==> config.mk <==
export PLATFORM = asap7
export DESIGN_NAME = lsu_access_splitter
export DESIGN_NICKNAME = d
export VERILOG_FILES = /design/src/rtl/lsu_access_splitter.sv
export SDC_FILE = /design/constraint.sdc
export NUM_CORES = 1
export LEC_CHECK = 0
export BUFFER_PORTS_ARGS = -buffer_cell BUFx4_ASAP7_75t_R
export CORE_MARGIN = 3
export CORE_UTILIZATION = 54
export CORNER = BC
export DETAILED_ROUTE_END_ITERATION = 12
export PLACE_DENSITY_LB_ADDON = 0.15
export RECOVER_POWER = 50
export REMOVE_ABC_BUFFERS = 1
export SYNTH_ARGS = -nofsm -noshare
export SYNTH_HDL_FRONTEND = slang
export SYNTH_SLANG_ARGS = --single-unit
==> constraint.sdc <==
# times in ps, capacitances in fF
create_clock -name clk -period 330 [get_ports clk]
set_clock_uncertainty 10 [all_clocks]
set_input_delay 66 -clock clk [delete_from_list [all_inputs] [get_ports clk]]
set_output_delay 66 -clock clk [all_outputs]
set_load 3 [all_outputs]
==> src/rtl/lsu_access_splitter.sv <==
`default_nettype none
// ============================================================================
// Module  : lsu_access_splitter
// Brief   : Splits a load/store into one or two word-aligned TCM transactions
//           and merges/extends the returned load data.
// Revision: 1.0 - initial release
// ============================================================================
module lsu_access_splitter #(
    parameter int DATA_WIDTH       = 32,
    parameter int ADDR_WIDTH       = 32,
    parameter int ALLOW_MISALIGNED = 1
) (
    input  logic                  clk,
    input  logic                  rst_n,
    input  logic                  req_valid_i,
    output logic                  req_ready_o,
    input  logic [ADDR_WIDTH-1:0] req_addr_i,
    input  logic                  req_we_i,
    input  logic [1:0]            req_type_i,
    input  logic                  req_sign_ext_i,
    input  logic [DATA_WIDTH-1:0] req_wdata_i,
    output logic                  mem_req_o,
    input  logic                  mem_gnt_i,
    output logic [ADDR_WIDTH-1:0] mem_addr_o,
    output logic                  mem_we_o,
    output logic [3:0]            mem_be_o,
    output logic [DATA_WIDTH-1:0] mem_wdata_o,
    input  logic                  mem_rvalid_i,
    input  logic [DATA_WIDTH-1:0] mem_rdata_i,
    output logic                  rsp_valid_o,
    input  logic                  rsp_ready_i,
    output logic [DATA_WIDTH-1:0] rsp_rdata_o,
    output logic                  rsp_err_o
);

    typedef enum logic [2:0] {
        S_IDLE     = 3'd0,
        S_ISSUE_LO = 3'd1,
        S_WAIT_LO  = 3'd2,
        S_ISSUE_HI = 3'd3,
        S_WAIT_HI  = 3'd4,
        S_RESP     = 3'd5,
        S_ERR      = 3'd6
    } state_t;

    localparam logic [1:0] c_type_byte = 2'b00;
    localparam logic [1:0] c_type_half = 2'b01;
    localparam logic [1:0] c_type_ill  = 2'b11;

    state_t                  r_state;
    state_t                  w_state_nxt;
    logic [ADDR_WIDTH-1:0]   r_addr;
    logic                    r_we;
    logic [1:0]              r_type;
    logic                    r_sign_ext;
    logic [DATA_WIDTH-1:0]   r_wdata;
    logic [DATA_WIDTH-1:0]   r_lo;
    logic [DATA_WIDTH-1:0]   r_hi;

    logic                    w_accept;
    logic [1:0]              w_off;
    logic [7:0]              w_be8;
    logic [63:0]             w_wd64;
    logic                    w_split;
    logic [ADDR_WIDTH-3:0]   w_word;
    logic [ADDR_WIDTH-3:0]   w_word_nxt;
    logic [31:0]             w_rd;
    logic [31:0]             w_rd_ext;

    function automatic logic [7:0] f_be8(input logic [1:0] typ, input logic [1:0] off);
        logic [3:0] m;
        case (typ)
            c_type_byte: m = 4'b0001;
            c_type_half: m = 4'b0011;
            default:     m = 4'b1111;
        endcase
        return {4'b0000, m} << off;
    endfunction

    function automatic logic f_split(input logic [1:0] typ, input logic [1:0] off);
        logic [7:0] be;
        be = f_be8(typ, off);
        return |be[7:4];
    endfunction

    assign w_accept   = req_valid_i && (r_state == S_IDLE);
    assign w_off      = r_addr[1:0];
    assign w_be8      = f_be8(r_type, w_off);
    assign w_wd64     = {{DATA_WIDTH{1'b0}}, r_wdata} << {w_off, 3'b000};
    assign w_split    = |w_be8[7:4];
    assign w_word     = r_addr[ADDR_WIDTH-1:2];
    // Natural overflow gives the required wrap from the top word to address 0.
    assign w_word_nxt = w_word + {{(ADDR_WIDTH-3){1'b0}}, 1'b1};
    assign w_rd       = 32'({r_hi, r_lo} >> {w_off, 3'b000});

    always_comb begin
        w_rd_ext = w_rd;
        case (r_type)
            c_type_byte: w_rd_ext = {{24{r_sign_ext & w_rd[7]}}, w_rd[7:0]};
            c_type_half: w_rd_ext = {{16{r_sign_ext & w_rd[15]}}, w_rd[15:0]};
            default:     w_rd_ext = w_rd;
        endcase
    end

    always_ff @(posedge clk or negedge rst_n) begin
        if (!rst_n) begin
            r_state    <= S_IDLE;
            r_addr     <= '0;
            r_we       <= 1'b0;
            r_type     <= 2'b00;
            r_sign_ext <= 1'b0;
            r_wdata    <= '0;
            r_lo       <= '0;
            r_hi       <= '0;
        end else begin
            r_state <= w_state_nxt;
            if (w_accept) begin
                r_addr     <= req_addr_i;
                r_we       <= req_we_i;
                r_type     <= req_type_i;
                r_sign_ext <= req_sign_ext_i;
                r_wdata    <= req_wdata_i;
                r_lo       <= '0;
                r_hi       <= '0;
            end
            if (r_state == S_WAIT_LO && mem_rvalid_i) r_lo <= mem_rdata_i;
            if (r_state == S_WAIT_HI && mem_rvalid_i) r_hi <= mem_rdata_i;
        end
    end

    always_comb begin
        w_state_nxt = r_state;
        req_ready_o = 1'b0;
        mem_req_o   = 1'b0;
        mem_addr_o  = '0;
        mem_we_o    = 1'b0;
        mem_be_o    = 4'b0000;
        mem_wdata_o = '0;
        rsp_valid_o = 1'b0;
        rsp_rdata_o = '0;
        rsp_err_o   = 1'b0;
        case (r_state)
            S_IDLE: begin
                req_ready_o = 1'b1;
                if (req_valid_i) begin
                    if (req_type_i == c_type_ill ||
                        (f_split(req_type_i, req_addr_i[1:0]) && ALLOW_MISALIGNED == 0))
                        w_state_nxt = S_ERR;
                    else
                        w_state_nxt = S_ISSUE_LO;
                end
            end
            S_ISSUE_LO: begin
                mem_req_o   = 1'b1;
                mem_addr_o  = {w_word, 2'b00};
                mem_we_o    = r_we;
                mem_be_o    = w_be8[3:0];
                mem_wdata_o = w_wd64[31:0];
                if (mem_gnt_i) w_state_nxt = S_WAIT_LO;
            end
            S_WAIT_LO: begin
                if (mem_rvalid_i) w_state_nxt = w_split ? S_ISSUE_HI : S_RESP;
            end
            S_ISSUE_HI: begin
                mem_req_o   = 1'b1;
                mem_addr_o  = {w_word_nxt, 2'b00};
                mem_we_o    = r_we;
                mem_be_o    = w_be8[7:4];
                mem_wdata_o = w_wd64[63:32];
                if (mem_gnt_i) w_state_nxt = S_WAIT_HI;
            end
            S_WAIT_HI: begin
                if (mem_rvalid_i) w_state_nxt = S_RESP;
            end
            S_RESP: begin
                rsp_valid_o = 1'b1;
                rsp_rdata_o = r_we ? '0 : w_rd_ext;
                if (rsp_ready_i) w_state_nxt = S_IDLE;
            end
            S_ERR: begin
                rsp_valid_o = 1'b1;
                rsp_err_o   = 1'b1;
                if (rsp_ready_i) w_state_nxt = S_IDLE;
            end
            default: w_state_nxt = S_IDLE;
        endcase
    end

endmodule
`default_nettype wire

==> Yosys cells after proc, flatten, opt, wreduce, memory -nomap -nowiden <==
Cells that the tools add are included.
{ "totals": {"regBits": 135, "latch_bits": 0, "mem_bits_rw": 0, "mem_bits_ro": 0, "input_bits": 106, "out_inout_bits": 105, "memories": 0} }
{ "classes": {"add_sub_neg": 1, "mul": 0, "div_mod_pow": 0, "magnitude_cmp": 0, "eq_ne": 14, "n_shift": 3, "mux": 24, "bitwise": 2, "n_reduce_logical": 11} }
{ "op_table": {"columns": ["cell", "n"], "rows": [
  ["$pmux W32 S2", 3],
  ["$mux W32", 5],
  ["$shl A32 B5 Y64", 1],
  ["$shr A64 B5 Y32", 1],
  ["$add A30 B1 Y30 const B", 1],
  ["$mux W3", 8],
  ["$pmux W3 S6", 1],
  ["$pmux W4 S2", 2],
  ["$ne A2 B2 Y1 const B", 5],
  ["$eq A3 B3 Y1 const B", 3],
  ["$shl A4 B2 Y8", 1],
  ["$eq A3 B2 Y1 const B", 2],
  ["$reduce_and A6 Y1", 1],
  ["$mux W1", 5],
  ["$reduce_bool A2 Y1", 2],
  ["$reduce_or A2 Y1", 2],
  ["$reduce_or A4 Y1", 1],
  ["$eq A3 B1 Y1 const B", 1],
  ["$logic_and A1 B1 Y1", 3],
  ["$logic_not A3 Y1", 1],
  ["$and A1 B1 Y1", 2],
  ["$eq A2 B1 Y1 const B", 1],
  ["$eq A2 B2 Y1 const B", 1],
  ["$logic_not A2 Y1", 1],
  ["$ne A2 B1 Y1 const B", 1]
]} }

==> Depth between registers and ports, before layout <==
{ "logic_depth": {"word_depth": 7, "mapped_depth": 8} }

==> Least setup slack after synthesis <==
Ideal clock, no wire load.
{ "synth_path": {"path_type": "reg2out", "startpoint": "reg r_state[1]", "endpoint": "out mem_addr_o[30]", "arrival_ps": 235.3, "t_required_ps": 254.0, "path_slack_ps": 18.7, "path_stages_with_launch": 8, "path_buffers": 2, "path_cell_list": "DFFASRHQNx1 BUFx6f OR5x2 OR4x1 BUFx6f OR5x1 XOR2x2 AND2x2"} }
{ "synth_between": {"elab_chain_len": 2} }
{ "synth_lines": {"columns": ["element", "line_no", "text"], "rows": [
  ["start, declared", "50", "state_t r_state;"],
  ["start signal, assigned", "116", "r_state <= w_state_nxt;"],
  ["$eq A3 B2 Y1 / $eq A3 B1 Y1 (equally long branches)", "142", "case (r_state)"],
  ["$pmux W32 S2 (*)", "142", null],
  ["end, declared", "24", "output logic [ADDR_WIDTH-1:0] mem_addr_o,"]
]} }
Every way passes the cells marked *; elsewhere a longest branch is shown, timed or not.

==> Worst setup path in the final report <==
{ "layout_path": {"startpoint": "reg r_addr[3]", "endpoint": "out mem_addr_o[30]"} }
{ "layout_between": {"elab_chain_len": 2} }
{ "layout_lines": {"columns": ["element", "line_no", "text"], "rows": [
  ["start, declared", "52", "logic [ADDR_WIDTH-1:0] r_addr;"],
  ["start signal, assigned", "118", "r_addr <= req_addr_i;"],
  ["$add A30 B1 Y30", "93", "assign w_word_nxt = w_word + {{(ADDR_WIDTH-3){1'b0}}, 1'b1};"],
  ["$pmux W32 S2", "142", null]
]} }
Every way passes these cells.

==> metrics.md <==
| Metric | Value |
|---|---|
| Outcome | `finished with violations` |
| Failing checks | `slew limit, setup timing` |
| H-tree depth | `4` |
| Vias in the first global route | `9,546` |
| Pin count of the biggest net entering global routing | `95` |
| Full die area | `454.8 um2` |
| CTS root buf | `BUFx4` |
| Most frequent cell after synthesis | `AO21x1` |
| Core footprint | `around 230 um2` |
| GR Overflow Total | `0` |
| Post-synth top area share | `37.95%` |
| Iter 0 DRT Violations | `about 250` |
| Setup crit end kind | `primary output` |
| Post-route cell area | `171.0 um2` |
| Final period util | `108.9%` |
| Reg clk slew, reported paths | `14 ps` |
| Power Density | `29,990 nW/um2` |
| M3 WL | `roughly 1700 um` |
| Cells after DPL | `1,411` |
| DP Wirelength | `2592 um` |
| Ranking of synthesized cells by area | `DFFASRHQNx1 38%, AO21x1 9.7%, OA211x2 8.6%` |
| IO Pins | `roughly 210` |
| M4 Wirelength | `669 um` |
| Fmax | `2782 MHz` |
| Die X | `21.33 um` |
| Synth Flop Type | `DFFASRHQNx1` |
| Worst EP arrival | `283 ps` |
| CTS tree | `done` |
| First-pass GRT wire length | `5285 um` |
| Area after DPL | `154.9 um2` |
| P&R area growth vs syn | `34.82%` |
| Number of max-cap violations | `0` |
| Average size of a mapped cell | `~0.13 um2` |
| Final count of hold timing violations | `0` |
| Vias post-DR | `11,040` |
| Total wire length | `between 3000 and 4000 um` |
| Worst endpoint required time | `254 ps` |
| Final net count | `1,483` |
| Peak VDD IR | `8.856 mV` |
| Initial core utilization | `55.89%` |
| Slew margin rel. | `-3.966%` |
| Yosys top cell by area | `DFFASRHQNx1` |
| Synth Warn # | `1` |
| Non-Filler Instances | `1,500` |
| Synth top cells by count | `141 x AO21x1, 127 x DFFASRHQNx1, 104 x INVx1, 94 x OA211x2` |
| Synth unique cells | `30` |
| Worst Path Max Fanout | `5` |
| Rows | `55` |
| Tmin final | `359.5 ps` |
| Total CTS buffers | `17` |
| WL M2 | `1134 um` |
| CTS Sinks | `127` |
| Fraction of layout cells with a size suffix above 1 | `42.23%` |
| Crit start category | `flop` |
| Synth Register Bits | `127` |
| Sequential-to-total area share from yosys stat | `37.95%` |
| Routed vias/inst | `7.357` |
| Routed len/inst | `2.478 um` |
| Clk Latency, worst-skew pair | `61 ps` |
| Max-slew violations | `36` |
| Routability-driven placement congestion ratio | `approximately 0.54` |
| Antenna diodes | `0` |
| Worst Tran Pin Value | `332.7 ps` |
| PortBufs | `208` |
| Global Route Usage Sum | `under 10%` |
| Final worst slack | `-29.47 ps` |
| Netlist Area Pre-Place | `roughly 130 um2` |
| Synth async-reset ratio | `100.0%` |
| Filler cell count | `1,201` |
| Antenna-violating nets left | `0` |
| # DRC | `0` |
| Chip height | `about 21 um` |
| Drt first pass iters | `4` |
| Final setup violating endpoints | `59` |
| Hold Path Class | `input port to flop` |
| Maximum clock path buffer count | `2` |
| WS Path Type | `flop to primary output` |
| RSZ-0062 raised after global routing | `yes` |
| Cells after synthesis | `1,009` |
| Leak | `105.7 nW` |
stage by stage:
stage | hold slack, ps | setup slack, ps | TNS, ps | power (mW) | util (%)
after floorplan | 38.30 | -344.4 | -31271 | 3.684 | -
after global placement | 39.24 | 19.86 | 0 | 4.130 | 68.26
after detailed placement | 39.51 | 16.26 | 0 | 4.156 | 68.26
after CTS | 1.187 | -31.22 | -464.7 | 4.911 | 72.62
after global routing | 6.184 | -35.08 | -1262 | 5.296 | 75.36
final | 9.819 | -29.47 | -749.9 | 5.129 | 75.36
sequential cells by signal, indices dropped and copies added (netlist names):
register,flops
r_addr,32
r_hi,24
r_lo,32
r_sign_ext,1
r_state,3
r_type,2
r_wdata,32
r_we,1
where the power goes:
group / switching [mW] / leakage [nW] / internal, mW
sequential: 0.299 / 14.2 / 0.979
clock: 0.260 / 4.64 / 0.370
combinational: 1.49 / 86.9 / 1.73
worst paths after layout:
check,start,endpoint,slack (ps),cells past startpoint
min reg2reg,r_hi[20]$_DFFE_PN0P_,r_hi[20]$_DFFE_PN0P_,40,2
min,req_we_i,r_we$_DFFE_PN0P_,10,2
max,r_addr[3]$_DFFE_PN0P_,mem_addr_o[30],-29,6
min in group asynchronous,rst_n,r_wdata[4]$_DFFE_PN0P_,13,3
max reg2reg,r_state[1]$_DFFE_PN0P_,r_hi[5]$_DFFE_PN0P_,48,8
max in group asynchronous,rst_n,r_lo[11]$_DFFE_PN0P_,139,4
placed cells by master, fill, tap and decap left out, drive strengths merged:
cell type / n
OR5: 5
AND2: 29
AO32: 20
AND3: 23
NOR2: 76
OA22: 1
DFFASRHQN: 127
AOI21: 2
BUF: 335
TIEHI: 127
NAND2: 86
XOR2: 5
OA211: 94
AOI211: 2
TIELO: 2
INV: 114
XNOR2: 2
OR3: 46
OAI21: 34
OAI22: 8
AO22: 1
AND4: 4
OR2: 6
AO21: 142
OA21: 89
OR4: 10
repair_timing:
| action | 4_1_cts | 5_1_grt |
|---|---|---|
| setup buffers | 20 | 25 |
| endpoints found under the hold margin | 4 | 4 |
| resized for setup | 101 | 98 |
| endpoints found under the setup margin | 95 | 93 |
| hold buffers | 1 | 1 |
| cloned | 3 | 8 |
| pin swaps | 42 | 49 |
critical path, stage by stage (launching register included):
cell	delay (ps)
DFFASRHQNx1	42
OR5x2	42
OR4x2	36
OR5x1	44
XOR2x2	29
AND2x4	14
BUFx6f	12
cells by family (layout without fill, tap and decap cells):
kind of cell              count (synthesis)  after routing  share of synthesized area [%]
DFF                                     127            127                          37.95
buffers and inverters                   197            449                          9.115
AOI/OAI and AO/OA                       392            393                          32.09
other                                     2            129                        0.06897
and+or+nand+nor                         284            285                          19.89
xor gates and xnor gates                  7              7                         0.8851
per-layer routing:
metal / vias to the layer above / GRT usage (%)
M7: - / 0
M3: 888 / 16.53
M6: 0 / 0
M4: 170 / 6.010
M5: 4 / 3.955
M2: 5874 / 18.49
M1: 4099 / -
cell type report:
type                       instances  area, um2  area share, %
multi-input combinational        685      68.39          39.99
sequential                       127      48.14          28.15
timing repair buffer             313      35.81          20.94
tie                              129      5.642          3.300
inverter                         104      4.695          2.745
clock buffer                      22      4.199          2.455
tap                              110      3.208          1.876
clock inverter                    10     0.9185         0.5371
No activity file was read; power rests on OpenSTA's default activity.
